**src/rtl/id_exe_stage_reg_if.sv**
```systemverilog
// ID->EXE stage register bus: ID-side inputs, EXE-side registered outputs.
// Optional forwarding indices src1/src2 exist only when FORWARD_SRC_EN is defined.
interface id_exe_stage_reg_if #(
    parameter int unsigned XLEN   = 32,
    parameter int unsigned REG_AW = 4
);
    logic              freeze;
    logic              flush;
    logic              valid_in;
    logic              WB_EN_in;
    logic              MEM_R_EN_in;
    logic              MEM_W_EN_in;
    logic [3:0]        EXE_CMD_in;
    logic              B_in;
    logic              S_in;
    logic              imm_in;
    logic [XLEN-1:0]   PC_in;
    logic [XLEN-1:0]   Val_Rn_in;
    logic [XLEN-1:0]   Val_Rm_in;
    logic [11:0]       Shift_operand_in;
    logic [23:0]       Signed_imm_24_in;
    logic [REG_AW-1:0] Dest_in;
    logic [3:0]        SR_in;

    logic              valid_out;
    logic              WB_EN_out;
    logic              MEM_R_EN_out;
    logic              MEM_W_EN_out;
    logic [3:0]        EXE_CMD_out;
    logic              B_out;
    logic              S_out;
    logic              imm_out;
    logic [XLEN-1:0]   PC_out;
    logic [XLEN-1:0]   Val_Rn_out;
    logic [XLEN-1:0]   Val_Rm_out;
    logic [11:0]       Shift_operand_out;
    logic [23:0]       Signed_imm_24_out;
    logic [REG_AW-1:0] Dest_out;
    logic [3:0]        SR_out;
    logic              LoS_out;
`ifdef FORWARD_SRC_EN
    logic [REG_AW-1:0] src1_in;
    logic [REG_AW-1:0] src2_in;
    logic [REG_AW-1:0] src1_out;
    logic [REG_AW-1:0] src2_out;
`endif

    // ID side drives the *_in fields and stall/flush controls.
    modport master (
        output freeze, flush, valid_in, WB_EN_in, MEM_R_EN_in, MEM_W_EN_in, EXE_CMD_in,
               B_in, S_in, imm_in, PC_in, Val_Rn_in, Val_Rm_in, Shift_operand_in,
               Signed_imm_24_in, Dest_in, SR_in,
`ifdef FORWARD_SRC_EN
               src1_in, src2_in,
               input src1_out, src2_out,
`endif
        input  valid_out, WB_EN_out, MEM_R_EN_out, MEM_W_EN_out, EXE_CMD_out, B_out,
               S_out, imm_out, PC_out, Val_Rn_out, Val_Rm_out, Shift_operand_out,
               Signed_imm_24_out, Dest_out, SR_out, LoS_out
    );

    // The stage register consumes *_in and presents *_out to EXE.
    modport slave (
        input  freeze, flush, valid_in, WB_EN_in, MEM_R_EN_in, MEM_W_EN_in, EXE_CMD_in,
               B_in, S_in, imm_in, PC_in, Val_Rn_in, Val_Rm_in, Shift_operand_in,
               Signed_imm_24_in, Dest_in, SR_in,
`ifdef FORWARD_SRC_EN
               src1_in, src2_in,
               output src1_out, src2_out,
`endif
        output valid_out, WB_EN_out, MEM_R_EN_out, MEM_W_EN_out, EXE_CMD_out, B_out,
               S_out, imm_out, PC_out, Val_Rn_out, Val_Rm_out, Shift_operand_out,
               Signed_imm_24_out, Dest_out, SR_out, LoS_out
    );
endinterface

```
**src/rtl/id_exe_stage_reg.sv**
```systemverilog
// ID->EXE pipeline register: one-cycle capture with rst > flush > freeze > load priority.
// Optional feature macro: FORWARD_SRC_EN adds src1/src2 register indices for forwarding.
module id_exe_stage_reg #(
    parameter int unsigned XLEN   = 32,
    parameter int unsigned REG_AW = 4
) (
    input  logic               clk,
    input  logic               rst,
    id_exe_stage_reg_if.slave  bus
);
    typedef struct packed {
        logic              valid;
        logic              wb_en;
        logic              mem_r_en;
        logic              mem_w_en;
        logic [3:0]        exe_cmd;
        logic              b;
        logic              s;
        logic              los;
        logic              imm;
        logic [XLEN-1:0]   pc;
        logic [XLEN-1:0]   val_rn;
        logic [XLEN-1:0]   val_rm;
        logic [11:0]       shift_op;
        logic [23:0]       simm24;
        logic [REG_AW-1:0] dest;
        logic [3:0]        sr;
`ifdef FORWARD_SRC_EN
        logic [REG_AW-1:0] src1;
        logic [REG_AW-1:0] src2;
`endif
    } stage_t;

    stage_t stage_q;
    stage_t stage_d;

    // Next-stage contents: bubble on flush, hold on freeze, otherwise capture ID.
    always_comb begin
        stage_d = stage_q;
        if (bus.flush) begin
            stage_d = '0;
        end else if (!bus.freeze) begin
            stage_d.valid    = bus.valid_in;
            stage_d.wb_en    = bus.WB_EN_in;
            stage_d.mem_r_en = bus.MEM_R_EN_in;
            stage_d.mem_w_en = bus.MEM_W_EN_in;
            stage_d.exe_cmd  = bus.EXE_CMD_in;
            stage_d.b        = bus.B_in;
            stage_d.s        = bus.S_in;
            stage_d.los      = bus.MEM_R_EN_in | bus.MEM_W_EN_in;
            stage_d.imm      = bus.imm_in;
            stage_d.pc       = bus.PC_in;
            stage_d.val_rn   = bus.Val_Rn_in;
            stage_d.val_rm   = bus.Val_Rm_in;
            stage_d.shift_op = bus.Shift_operand_in;
            stage_d.simm24   = bus.Signed_imm_24_in;
            stage_d.dest     = bus.Dest_in;
            stage_d.sr       = bus.SR_in;
`ifdef FORWARD_SRC_EN
            stage_d.src1     = bus.src1_in;
            stage_d.src2     = bus.src2_in;
`endif
            // An empty ID slot still carries its data but must not act in EXE.
            if (!bus.valid_in) begin
                stage_d.valid    = 1'b0;
                stage_d.wb_en    = 1'b0;
                stage_d.mem_r_en = 1'b0;
                stage_d.mem_w_en = 1'b0;
                stage_d.exe_cmd  = 4'b0000;
                stage_d.b        = 1'b0;
                stage_d.s        = 1'b0;
                stage_d.los      = 1'b0;
            end
        end
    end

    // Stage register with synchronous reset.
    always_ff @(posedge clk) begin
        if (rst) begin
            stage_q <= '0;
        end else begin
            stage_q <= stage_d;
        end
    end

    assign bus.valid_out         = stage_q.valid;
    assign bus.WB_EN_out         = stage_q.wb_en;
    assign bus.MEM_R_EN_out      = stage_q.mem_r_en;
    assign bus.MEM_W_EN_out      = stage_q.mem_w_en;
    assign bus.EXE_CMD_out       = stage_q.exe_cmd;
    assign bus.B_out             = stage_q.b;
    assign bus.S_out             = stage_q.s;
    assign bus.LoS_out           = stage_q.los;
    assign bus.imm_out           = stage_q.imm;
    assign bus.PC_out            = stage_q.pc;
    assign bus.Val_Rn_out        = stage_q.val_rn;
    assign bus.Val_Rm_out        = stage_q.val_rm;
    assign bus.Shift_operand_out = stage_q.shift_op;
    assign bus.Signed_imm_24_out = stage_q.simm24;
    assign bus.Dest_out          = stage_q.dest;
    assign bus.SR_out            = stage_q.sr;
`ifdef FORWARD_SRC_EN
    assign bus.src1_out          = stage_q.src1;
    assign bus.src2_out          = stage_q.src2;
`endif
endmodule

```
**src/flat_wrapper.sv**
```systemverilog
// flat-port wrapper written by rule: the top's interface ports become plain ports
module id_exe_stage_reg_flat 
#(
    parameter int unsigned XLEN   = 32,
    parameter int unsigned REG_AW = 4
)
  (clk, rst, bus_freeze, bus_flush, bus_valid_in, bus_WB_EN_in, bus_MEM_R_EN_in, bus_MEM_W_EN_in, bus_EXE_CMD_in, bus_B_in, bus_S_in, bus_imm_in, bus_PC_in, bus_Val_Rn_in, bus_Val_Rm_in, bus_Shift_operand_in, bus_Signed_imm_24_in, bus_Dest_in, bus_SR_in, bus_valid_out, bus_WB_EN_out, bus_MEM_R_EN_out, bus_MEM_W_EN_out, bus_EXE_CMD_out, bus_B_out, bus_S_out, bus_imm_out, bus_PC_out, bus_Val_Rn_out, bus_Val_Rm_out, bus_Shift_operand_out, bus_Signed_imm_24_out, bus_Dest_out, bus_SR_out, bus_LoS_out);
  id_exe_stage_reg_if #(.XLEN(XLEN), .REG_AW(REG_AW)) bus_i ();
  input  logic clk;
  input  logic rst;
  input wire logic [$bits(bus_i.freeze)-1:0] bus_freeze;
  input wire logic [$bits(bus_i.flush)-1:0] bus_flush;
  input wire logic [$bits(bus_i.valid_in)-1:0] bus_valid_in;
  input wire logic [$bits(bus_i.WB_EN_in)-1:0] bus_WB_EN_in;
  input wire logic [$bits(bus_i.MEM_R_EN_in)-1:0] bus_MEM_R_EN_in;
  input wire logic [$bits(bus_i.MEM_W_EN_in)-1:0] bus_MEM_W_EN_in;
  input wire logic [$bits(bus_i.EXE_CMD_in)-1:0] bus_EXE_CMD_in;
  input wire logic [$bits(bus_i.B_in)-1:0] bus_B_in;
  input wire logic [$bits(bus_i.S_in)-1:0] bus_S_in;
  input wire logic [$bits(bus_i.imm_in)-1:0] bus_imm_in;
  input wire logic [$bits(bus_i.PC_in)-1:0] bus_PC_in;
  input wire logic [$bits(bus_i.Val_Rn_in)-1:0] bus_Val_Rn_in;
  input wire logic [$bits(bus_i.Val_Rm_in)-1:0] bus_Val_Rm_in;
  input wire logic [$bits(bus_i.Shift_operand_in)-1:0] bus_Shift_operand_in;
  input wire logic [$bits(bus_i.Signed_imm_24_in)-1:0] bus_Signed_imm_24_in;
  input wire logic [$bits(bus_i.Dest_in)-1:0] bus_Dest_in;
  input wire logic [$bits(bus_i.SR_in)-1:0] bus_SR_in;
  output wire logic [$bits(bus_i.valid_out)-1:0] bus_valid_out;
  output wire logic [$bits(bus_i.WB_EN_out)-1:0] bus_WB_EN_out;
  output wire logic [$bits(bus_i.MEM_R_EN_out)-1:0] bus_MEM_R_EN_out;
  output wire logic [$bits(bus_i.MEM_W_EN_out)-1:0] bus_MEM_W_EN_out;
  output wire logic [$bits(bus_i.EXE_CMD_out)-1:0] bus_EXE_CMD_out;
  output wire logic [$bits(bus_i.B_out)-1:0] bus_B_out;
  output wire logic [$bits(bus_i.S_out)-1:0] bus_S_out;
  output wire logic [$bits(bus_i.imm_out)-1:0] bus_imm_out;
  output wire logic [$bits(bus_i.PC_out)-1:0] bus_PC_out;
  output wire logic [$bits(bus_i.Val_Rn_out)-1:0] bus_Val_Rn_out;
  output wire logic [$bits(bus_i.Val_Rm_out)-1:0] bus_Val_Rm_out;
  output wire logic [$bits(bus_i.Shift_operand_out)-1:0] bus_Shift_operand_out;
  output wire logic [$bits(bus_i.Signed_imm_24_out)-1:0] bus_Signed_imm_24_out;
  output wire logic [$bits(bus_i.Dest_out)-1:0] bus_Dest_out;
  output wire logic [$bits(bus_i.SR_out)-1:0] bus_SR_out;
  output wire logic [$bits(bus_i.LoS_out)-1:0] bus_LoS_out;
  assign bus_i.freeze = bus_freeze;
  assign bus_i.flush = bus_flush;
  assign bus_i.valid_in = bus_valid_in;
  assign bus_i.WB_EN_in = bus_WB_EN_in;
  assign bus_i.MEM_R_EN_in = bus_MEM_R_EN_in;
  assign bus_i.MEM_W_EN_in = bus_MEM_W_EN_in;
  assign bus_i.EXE_CMD_in = bus_EXE_CMD_in;
  assign bus_i.B_in = bus_B_in;
  assign bus_i.S_in = bus_S_in;
  assign bus_i.imm_in = bus_imm_in;
  assign bus_i.PC_in = bus_PC_in;
  assign bus_i.Val_Rn_in = bus_Val_Rn_in;
  assign bus_i.Val_Rm_in = bus_Val_Rm_in;
  assign bus_i.Shift_operand_in = bus_Shift_operand_in;
  assign bus_i.Signed_imm_24_in = bus_Signed_imm_24_in;
  assign bus_i.Dest_in = bus_Dest_in;
  assign bus_i.SR_in = bus_SR_in;
  assign bus_valid_out = bus_i.valid_out;
  assign bus_WB_EN_out = bus_i.WB_EN_out;
  assign bus_MEM_R_EN_out = bus_i.MEM_R_EN_out;
  assign bus_MEM_W_EN_out = bus_i.MEM_W_EN_out;
  assign bus_EXE_CMD_out = bus_i.EXE_CMD_out;
  assign bus_B_out = bus_i.B_out;
  assign bus_S_out = bus_i.S_out;
  assign bus_imm_out = bus_i.imm_out;
  assign bus_PC_out = bus_i.PC_out;
  assign bus_Val_Rn_out = bus_i.Val_Rn_out;
  assign bus_Val_Rm_out = bus_i.Val_Rm_out;
  assign bus_Shift_operand_out = bus_i.Shift_operand_out;
  assign bus_Signed_imm_24_out = bus_i.Signed_imm_24_out;
  assign bus_Dest_out = bus_i.Dest_out;
  assign bus_SR_out = bus_i.SR_out;
  assign bus_LoS_out = bus_i.LoS_out;
  id_exe_stage_reg #(.XLEN(XLEN), .REG_AW(REG_AW)) u_core (.clk(clk), .rst(rst), .bus(bus_i));
endmodule
```
**config.mk**
```make
export PLATFORM = asap7
export DESIGN_NAME = id_exe_stage_reg_flat
export DESIGN_NICKNAME = d
export VERILOG_FILES = /design/src/rtl/id_exe_stage_reg_if.sv /design/src/rtl/id_exe_stage_reg.sv /design/src/flat_wrapper.sv
export SDC_FILE = /design/constraint.sdc
export NUM_CORES = 1
export LEC_CHECK = 0
export BUFFER_PORTS_ARGS = -buffer_cell BUFx2_ASAP7_75t_R
export CAP_MARGIN = 20
export CORE_MARGIN = 2.5
export CORE_UTILIZATION = 44
export CORNER = TC
export CTS_CLUSTER_DIAMETER = 50
export CTS_CLUSTER_SIZE = 40
export DETAILED_ROUTE_END_ITERATION = 16
export HOLD_SLACK_MARGIN = 10.0
export PLACE_DENSITY = 0.78
export SYNTH_ARGS = -nofsm -noshare
export SYNTH_HDL_FRONTEND = slang
export SYNTH_SLANG_ARGS = --single-unit
```
**constraint.sdc**
```tcl
# times in ps, capacitances in fF
create_clock -name clk -period 140 [get_ports clk]
set_clock_uncertainty 15 [all_clocks]
set_input_delay 7 -clock clk [delete_from_list [all_inputs] [get_ports clk]]
set_output_delay 7 -clock clk [all_outputs]
set_load 10 [all_outputs]
```
Yosys cells after proc, flatten, opt, wreduce, memory -nomap -nowiden
Cells that the tools add are included.

cells by class
  bitwise gates (word level) = 1
  reduce and logical (&&, ||, !) cells = 1
  multiplexer cells = 1

operators by type and width
  kind                count
  two-way mux 11 bit  1
  OR reduction 2 bit  1
  OR 1 bit            1

storage, ports and cells
  register bits = 152
  input port bits = 155
  output and inout port bits = 152

Depth between registers and ports, before layout
Gate-level depths: netlist (run 1).

  depth after elaboration = 2
  depth in mapped cells = 5
  depth with buffers taken out = 3

Worst setup path before layout (run 1)
Ideal clock, no wire load.

  path kind = register -> register
  start = register u_core.bus.B_out (netlist name)
  end = register u_core.stage_q (netlist bit u_core.bus.B_out)
  clock period less this slack = 182.0 ps
  stages on the path, launching flop included = 4
  arrival time = 149.0 ps
  library setup time = 17.9 ps
  path slack = -42.0 ps
  cell sequence = DFFHQNx1 INVx1 AND2x2 OA21x2

RTL lines
  element               RTL line                source
  to (signal assigned)  id_exe_stage_reg.sv:82  stage_q <= stage_d;
  to (decl)             id_exe_stage_reg.sv:34  stage_t stage_q;

Worst setup path after layout (run 1)
  start = register u_core.stage_q (netlist bit u_core.bus.PC_out[20])
  end = output port bus_PC_out[20]

RTL lines
  element    RTL line            source
  to (decl)  flat_wrapper.sv:36  output wire logic [$bits(bus_i.PC_out)-1:0] bus_PC_out;

No word-level cell between the ends.

==> results of run 1 <==
==> critical path, delay by kind of cell (launching register included) <==
family                 cells  cell delay [ps]
buffers and inverters      2               40
DFF                        1               61
==> what timing repair did <==
| action | in CTS | in global routing |
|---|---|---|
| hold endpoints to repair | 152 | 145 |
| pin swaps | 1 | 3 |
| resized for setup | 456 | 6 |
| hold buffers | 222 | 271 |
| setup endpoints to repair | 152 | 169 |
| setup buffers | 30 | 41 |
==> metal layers <==
metal / global-route usage (%) / wire length [um] / up-vias
M3: 19.8 / 2110 / 1060
M1: - / - / 3801
M7: 0 / 0 / -
M6: 0 / 0 / 0
M2: 19.7 / 1300 / 5357
M4: 8.09 / 704 / 177
M5: 5.42 / 267 / 0
==> synth_stat cells <==
library cell	count	share of area [%]
DFFHQNx1	152	51
INVx1	152	7.6
OA211x2	142	19
OR2x2	141	14
BUFx2	39	3.3
AND2x2	12	1.2
OA21x2	11	1.3
AND3x1	9	0.90
BUFx6f	8	1.3
BUFx3	2	0.20
BUFx12f	1	0.30
INVx3	1	0.083
NOR2x1	1	0.10
==> stage by stage <==
stage	total power (W)	hold WS, ps	instance area [sq um]	setup slack, ps
CTS	0.00333	-41.1	150	-64.5
global route	0.00359	-2.66	173	-76.3
finish	0.00352	0.283	173	-70.1
detailed placement	0.00202	35.0	116	-24.2
floorplan	0.00186	16.3	92.5	-19.7
global placement	0.00201	34.6	116	-25.6
==> state kept, by name, summed over array words and instances, names as in the netlist, 4 cells and up <==
name,cells
u_core.bus.Val_Rm_out,32
u_core.bus.EXE_CMD_out,4
u_core.bus.Shift_operand_out,12
u_core.bus.PC_out,32
u_core.bus.SR_out,4
u_core.bus.Signed_imm_24_out,24
u_core.bus.Val_Rn_out,32
u_core.bus.Dest_out,4
==> where the power goes <==
part / total, W / internal (W) / switching [W]
Combinational: 0.000974 / 0.000513 / 0.000461
Clock: 0.00116 / 0.000626 / 0.000533
Sequential: 0.00139 / 0.00135 / 0.0000432
==> worst max path at each step <==
| stage | slack [ps] | to | start | cells past startpoint |
|---|---|---|---|---|
| after floorplan | -20 | u_core.bus.B_out$_SDFFE_PP0N_ | u_core.bus.B_out$_SDFFE_PP0N_ | 3 |
| after global placement | -26 | u_core.bus.EXE_CMD_out[3]$_SDFFE_PP0N_ | bus_freeze | 5 |
| after detailed placement | -24 | u_core.bus.EXE_CMD_out[3]$_SDFFE_PP0N_ | bus_freeze | 5 |
| after CTS | -64 | bus_PC_out[1] | u_core.bus.PC_out[1]$_SDFFE_PP0N_ | 2 |
| after global routing | -76 | bus_PC_out[24] | u_core.bus.PC_out[24]$_SDFFE_PP0N_ | 2 |
| final | -70 | bus_PC_out[20] | u_core.bus.PC_out[20]$_SDFFE_PP0N_ | 2 |
==> layout make-up <==
type,count,area share [%]
clock buffers,21,2.34
clock inverters,9,0.573
inverters,153,6.44
multi-input cells,316,18.5
flip-flops and latches,152,25.6
well taps,102,1.72
repair buffers,870,44.8
==> cell families (layout without fill, tap and decap cells) <==
kind of cell / count (synthesis) / after routing / synth area share, %
buffers and inverters: 203 / 1053 / 12.8
and+or+nand+nor: 163 / 163 / 16.3
DFF: 152 / 152 / 50.7
AOI/OAI and AO/OA: 153 / 153 / 20.2
==> impl_metrics.yaml, run 1 <==
min_path:
  worstHoldPathCells: 5
  min_path_type: "input port to flop"
  min_to: "u_core.bus.PC_out[20]$_SDFFE_PP0N_"
  hp-start: "rst"
place:
  gp_congestion: 0.539
  place_hpwl_mm: 2.04
  portBuffers: 306
  place_inst: 1043
yosys:
  synth_warnings: 1
  syn_nets: 826
  synth-seq-cells: 152
  syn_area_sq_um: 87.4
  ys_seq_area_share_pct: 50.7
  syn_inst: 671
  syn_area_per_cell_sq_um: 0.130
  synth.distinct_cells: 13
drt:
  routed_wl_mm: 4.38
  vias_per_cell: 6.40
  drc_errors: 0
  first_pass_iters: 4
  drt_iter0_markers: 275
  ant_nets: 0
  routedWlPerCell_um: 2.70
  vias: 10400
sta:
  fin_tns_setup_ps: -9904
  hold_viol_final: 0
  slew_headroom_pct: 74.3
  max_freq_ghz: 4.76
  fin_crit_ps: 210
  fin_ws_ps: -70.1
  period_share_pct: 150
  setup_viol: 196
  rsz0062_at_grt: "yes"
  maxSlewViolCount: 0
  worstMarginPinSlew_ps: 82.4
setup_path:
  cp-end-kind: "output port"
  start_kind: "flop"
  r2r-end: "u_core.bus.B_out$_SDFFE_PP0N_"
  crit_slowest_cell: "DFFHQNx1"
  rrSetupSlack_ps: -19
  path_max_fanout: 2
  r2r-start: "u_core.bus.B_out$_SDFFE_PP0N_"
  slowest_delay_ps: 61
  r2r_cells: 4
  worstSetupPathType: "flop to output port"
  path_cells: "INVx3 > BUFx6f"
  required_ps: 118
  cp.arrival_ps: 188
clock_network:
  clk_latency_ps: 82
  clk_pin_slew_ps: 16
  cts_root_buf: "BUFx4"
  cts_tree: "done"
  htreeDepth: 4
  cts_max_path_buffers: 2
  numCtsBuffers: 17
  cts_num_sinks: 152
die:
  fp-row-count: 51
  start_util_pct: 45.2
  die-area_sq_um: 365
  io_pins: 307
  die_h_um: 19.1
  core_sq_um: 193
  die_w_um: 19.1
final_layout:
  area_growth_syn_to_layout_pct: 97.8
  n_antenna_cell: 0
  multi_input_area_sq_um: 32.1
  regArea_sq_um: 44.3
  final_cell_mix: "634 x BUFx2, 161 x BUFx6f, 157 x INVx3"
  fin_nets: 1665
  drive_gt1_share_pct: 89.4
  layout_commonest_cell: "BUFx2"
  final_util_pct: 89.5
  nFillCells: 535
  final_cells: 1623
pwr:
  vdd_drop_max_v: 0.00823
  p_leak_nw: 208
  power.density_nw_per_um2: 20400
grt:
  gr-total-overflow: 0
  grt_pass1_wl_mm: 4.83
  grt_pass1_vias: 8184
  grt_usage_pct: 10.7
  grt_max_degree: 72
job:
  cap_viol_max_count: 0
outcome:
  violations: "negative setup slack"
  run_status: "complete, but fails checks"
No activity file was read; power rests on OpenSTA's default activity.
==> run 2: changes to the inputs <==
- ABC_AREA: default -> 1
- CORE_UTILIZATION: 44 -> 45
==> run 2 against run 1 <==
Compared with the run above:
- the flow finishes with violations (negative hold slack, negative setup slack)
- critical path depth unchanged
- critical endpoint is now bus_Val_Rn_out[30]
- wire length up 21%
- sequential power about the same
- maximum frequency down 5.4%
- sequential share of layout area down 3.1 points
- power up 6.5%
- area after synthesis up 11%
- global-route usage up 0.31 points
- die area up 6.6%
- setup slack worse by 12 ps
- highest routed layer unchanged
==> impl_metrics.yaml, run 2 <==
die:
  die_h_um: 19.7
  die-area_sq_um: 389
  die_w_um: 19.7
  io_pins: 307
  core_sq_um: 209
  start_util_pct: 46.5
  fp-row-count: 53
yosys:
  synthArstFlopShare_pct: 0
  syn_area_per_cell_sq_um: 0.145
  synthTopCellsByCount: "153 x INVx1, 152 x DFFHQNx1, 143 x NOR2x1"
  synth.distinct_cells: 17
  synthTopCellsByArea: "DFFHQNx1 45%, AOI211x1 25%, NOR2x1 13%"
  synth-seq-cells: 152
  syn_nets: 829
  synth.most_common_cell: "INVx1"
  syn_area_sq_um: 97.4
  ys_seq_area_share_pct: 45.5
  synth_warnings: 1
  ys.flop_type: "DFFHQNx1"
  syn_inst: 674
  yosysTopAreaCellShare_pct: 45.5
  synth_area_leader_cell: "DFFHQNx1"
drt:
  ant_nets: 0
  routed_wl_mm: 5.30
  routedWlPerCell_um: 2.88
  first_pass_iters: 4
  vias_per_cell: 6.40
  drt_iter0_markers: 174
  drc_errors: 0
  vias: 11800
grt:
  grt_max_degree: 34
  gr-total-overflow: 0
  grt_usage_pct: 11.0
  grt_pass1_vias: 9150
  grt_pass1_wl_mm: 5.31
final_layout:
  drive_gt1_share_pct: 65.0
  area_growth_syn_to_layout_pct: 102
  multi_input_area_sq_um: 40.6
  final_cell_mix: "696 x BUFx2, 201 x BUFx3, 176 x BUFx6f"
  fin_nets: 1876
  finalInstanceArea_sq_um: 197
  regArea_sq_um: 44.3
  nFillCells: 478
  n_antenna_cell: 0
  layout_commonest_cell: "BUFx2"
setup_path:
  path_max_fanout: 2
  r2r_cells: 5
  required_ps: 118
  worstSetupPathType: "flop to output port"
  cp-end-kind: "output port"
  cp.arrival_ps: 200
  start_kind: "flop"
sta:
  max_freq_ghz: 4.50
  hold_slack_ps: -24.9
  fin_ws_ps: -82.0
  rsz0062_at_grt: "yes"
  maxSlewViolCount: 0
  setup_viol: 303
  worstMarginPinSlew_ps: 127
  fin_crit_ps: 222
  hold_viol_final: 116
  period_share_pct: 159
  slew_headroom_pct: 60.2
clock_network:
  cts_max_path_buffers: 2
  clk_pin_slew_ps: 21
  cts_num_sinks: 152
  clk_latency_ps: 84
  htreeDepth: 4
  cts_root_buf: "BUFx4"
  cts_tree: "done"
  numCtsBuffers: 17
pwr:
  p_leak_nw: 209
  vdd_drop_max_v: 0.0119
  power.density_nw_per_um2: 19100
place:
  gp_congestion: 0.551
  place_area_sq_um: 122
  portBuffers: 306
  place_hpwl_mm: 2.07
  place_worst_setup_slack_ps: -19.4
outcome:
  run_status: "complete, but fails checks"
  violations: "negative hold slack, negative setup slack"
job:
  cap_viol_max_count: 0
min_path:
  worstHoldPathCells: 6
  min_path_type: "input port to flop"
## run 2: cell count changes after synthesis, moves of 11 or more
cell / previous run / this run
AOI211x1: 0 / 141
BUFx2: 39 / 6
BUFx3: 2 / 15
BUFx4f: 0 / 11
NAND2x1: 0 / 19
NOR2x1: 1 / 143
OA211x2: 142 / 0
OR2x2: 141 / 0
## run 2: final timing paths
kind	startpoint	endpoint	slack, ps
setup reg to reg	u_core.bus.S_out$_SDFFE_PP0N_	u_core.bus.S_out$_SDFFE_PP0N_	-19
setup / recovery	u_core.bus.Val_Rn_out[30]$_SDFFE_PP0N_	bus_Val_Rn_out[30]	-82
hold / removal	bus_Val_Rm_in[5]	u_core.bus.Val_Rm_out[5]$_SDFFE_PP0N_	-25
hold reg to reg	u_core.bus.Val_Rn_out[31]$_SDFFE_PP0N_	u_core.bus.Val_Rn_out[31]$_SDFFE_PP0N_	50
## run 2: what timing repair did
action                     CTS  global route
hold endpoints to repair   152           152
pin swaps                    0             4
resized for setup          456            21
setup endpoints to repair  152           156
hold buffers               247           309
setup buffers              120            66
## run 2: routing by layer
metal	vias to the layer above	track usage (%)	routed length [um]
M1	4217	-	-
M2	6148	19.0	1470
M3	1119	21.9	2720
M4	292	7.13	685
M5	0	6.21	424
M6	0	0	0
M7	-	0	0
## run 2: kinds of logic (layout without fill, tap and decap cells)
kind of cell           count (synthesis)  in the layout  synth area share (%)
AND/OR/NAND/NOR                      165            165                  14.9
buffers and inverters                204           1264                  12.9
AO/OA/AOI/OAI                        153            153                  26.7
flip-flops                           152            152                  45.5
## run 2: area by class of cell
cell class	count	area share [%]
repair buffers	1077	48.3
clock inverters	11	1.16
multi-input cells	318	20.7
flip-flops and latches	152	22.5
clock buffers	21	2.11
well taps	106	1.57
inverters	155	3.64
## run 2: worst max-delay path: stages, from the launching register on
cell	delay [ps]
DFFHQNx1	61
INVx1	23
BUFx6f	27
## run 2: report_power, final
group	total (W)	leakage (nW)	switching [W]	internal, W
clock network	0.00128	7.69	0.000619	0.000663
registers	0.00138	33.9	0.0000390	0.00134
logic	0.00109	168	0.000562	0.000526
## run 2: stage by stage
| step | cells | utilization (%) | total power (W) | hold WS, ps | setup TNS (ps) |
|---|---|---|---|---|---|
| after floorplan | 674 | - | 0.00184 | -2.97 | 0 |
| final | 1840 | 93.9 | 0.00375 | -24.9 | -13750 |
| after CTS | 1467 | 80.2 | 0.00348 | -75.0 | -9856 |
| after detailed placement | 1068 | 58.2 | 0.00201 | 15.2 | -2035 |
| after global routing | 1840 | 93.9 | 0.00380 | -26.1 | -14378 |
| after global placement | 1068 | 58.2 | 0.00201 | 14.7 | -1904 |
==> run 3: changes to the inputs <==
--- a/config.mk
+++ b/config.mk
@@ -13,3 +13,2 @@
 export CORNER = TC
-export CTS_CLUSTER_DIAMETER = 50
 export CTS_CLUSTER_SIZE = 40
==> constraint.sdc (replaced) <==
# times in ps, capacitances in fF
create_clock -name clk -period 140 [get_ports clk]
set_clock_uncertainty 15 [all_clocks]
set_input_delay 21 -clock clk [delete_from_list [all_inputs] [get_ports clk]]
set_output_delay 21 -clock clk [all_outputs]
set_load 10 [all_outputs]
==> run 3 against run 2 <==
Compared with the run above:
- the run still ends with negative hold slack, negative setup slack unresolved
- critical path depth did not move
- final area increased by 1.7%
- cell count rose by 0.11%
- clock power increased by 19%
- critical path type unchanged
- largest power group is now the clock network
==> impl_metrics.yaml, run 3 (same netlist as run 2, synthesis figures left out) <==
sta:
  maxSlewViolCount: 0
  hold_viol_final: 90
  fin_crit_ps: 234
  rsz0062_at_grt: "yes"
  setup_viol: 304
  slew_headroom_pct: 57.3
  max_freq_ghz: 4.27
  period_share_pct: 167
  hold_slack_ps: -30.2
  worstMarginPinSlew_ps: 137
  fin_ws_ps: -94.1
place:
  gp_congestion: 0.542
  portBuffers: 306
  place_hpwl_mm: 2.18
  place_area_sq_um: 134
  place_worst_setup_slack_ps: -39.3
outcome:
  run_status: "complete, but fails checks"
  violations: "negative hold slack, negative setup slack"
setup_path:
  cp.arrival_ps: 198
  worstSetupPathType: "flop to output port"
  crit_family: "flip-flops"
  path_cells: "INVx1 > BUFx6f"
  crit_slowest_cell: "DFFHQNx1"
  slowest_delay_ps: 62
  crit_buf_inv: 2
  start_kind: "flop"
  path_max_fanout: 2
  cp-end-kind: "output port"
  required_ps: 104
drt:
  vias_per_cell: 6.47
  drt_iter0_markers: 212
  vias: 11900
  ant_nets: 0
  drc_errors: 0
  first_pass_iters: 4
  routedWlPerCell_um: 2.90
  routed_wl_mm: 5.34
min_path:
  min_path_type: "input port to flop"
die:
  core_sq_um: 209
  io_pins: 307
  die-area_sq_um: 389
  fp-row-count: 53
  die_h_um: 19.7
  die_w_um: 19.7
  start_util_pct: 46.5
final_layout:
  drive_gt1_share_pct: 66.4
  regArea_sq_um: 44.3
  nFillCells: 384
  n_antenna_cell: 0
  final_cell_mix: "677 x BUFx2, 216 x BUFx3, 180 x BUFx6f"
  layout_commonest_cell: "BUFx2"
  final_util_pct: 95.5
  fin_nets: 1878
  multi_input_area_sq_um: 42.1
  finalInstanceArea_sq_um: 200
  area_growth_syn_to_layout_pct: 105
job:
  cap_viol_max_count: 0
clock_network:
  cts_max_path_buffers: 2
  cts_root_buf: "BUFx4"
  cts_tree: "done"
  numCtsBuffers: 17
  clk_latency_ps: 84
  clk_pin_slew_ps: 22
  htreeDepth: 4
  cts_num_sinks: 152
grt:
  grt_pass1_vias: 9585
  grt_usage_pct: 11.8
  gr-total-overflow: 0
  grt_pass1_wl_mm: 5.67
  grt_max_degree: 34
pwr:
  p_leak_nw: 215
  vdd_drop_max_v: 0.0118
  power.density_nw_per_um2: 20100
  fin_total_pwr_w: 0.00401
[run 3: changes by cell type in the layout (fill, tap and decap cells not counted), moves of 2 or more]
cell	previous run	this run
INVx3	12	0
BUFx3	201	216
BUFx6f	176	180
CKINVDCx5p33	2	4
NOR2x2	1	27
BUFx24	2	5
INVx2	2	11
BUFx4f	3	1
BUFx2	696	677
BUFx10	18	22
CKINVDCx6p67	3	1
NOR2x1	143	117
[run 3: path summary, 6_finish.rpt]
kind	start	end	slack, ps	cells past startpoint
max reg2reg	u_core.bus.EXE_CMD_out[0]$_SDFFE_PP0N_	u_core.bus.EXE_CMD_out[0]$_SDFFE_PP0N_	-21	5
min	rst	u_core.bus.valid_out$_SDFFE_PP0N_	-30	4
max	u_core.bus.Signed_imm_24_out[6]$_SDFFE_PP0N_	bus_Signed_imm_24_out[6]	-94	2
min reg2reg	u_core.bus.Signed_imm_24_out[4]$_SDFFE_PP0N_	u_core.bus.Signed_imm_24_out[4]$_SDFFE_PP0N_	59	2
[run 3: layout make-up]
class / instances / area share, %
Tap cell: 106 / 1.55
Clock inverter: 8 / 0.977
Multi-Input combinational cell: 318 / 21.0
Sequential cell: 152 / 22.2
Clock buffer: 24 / 2.82
Timing Repair Buffer: 1079 / 48.0
Inverter: 155 / 3.50
[run 3: timing repair]
item                                    CTS  global route
hold buffers                            259           308
gates cloned                              0             0
setup buffers                            68            69
pin swaps                                 0             2
resized for setup                       456            13
endpoints found under the setup margin  152           218
endpoints found under the hold margin   152           151
[run 3: tightest hold or removal path, stage by stage]
cell and delay (ps):
BUFx2 15, NOR2x2 8, BUFx2 22, OA21x2 18
[run 3: routing by layer]
metal  routed length (um)  share of wire, %  global-route usage [%]  up-vias
M1                      -                 -                       -     4221
M2                   1470                28                    19.7     6196
M3                   2700                51                    25.4     1219
M4                    737                14                    7.41      262
M5                    420               7.9                    5.03        8
M6                      1             0.019                       0        4
M7                     13              0.24                       0        -
[run 3: per-stage QoR]
| stage | TNS, ps | cells |
|---|---|---|
| CTS | -11986 | 1551 |
| global route | -19755 | 1842 |
| finish | -19379 | 1842 |
| floorplan | -789 | 674 |
| detailed placement | -4715 | 1192 |
| global placement | -4597 | 1192 |
[run 3: report_power, final]
part | total (W) | leakage, nW | switching (W) | internal [W]
Clock | 0.00152 | 9.80 | 0.000627 | 0.000895
Sequential | 0.00138 | 33.9 | 0.0000385 | 0.00134
Combinational | 0.00111 | 171 | 0.000574 | 0.000537
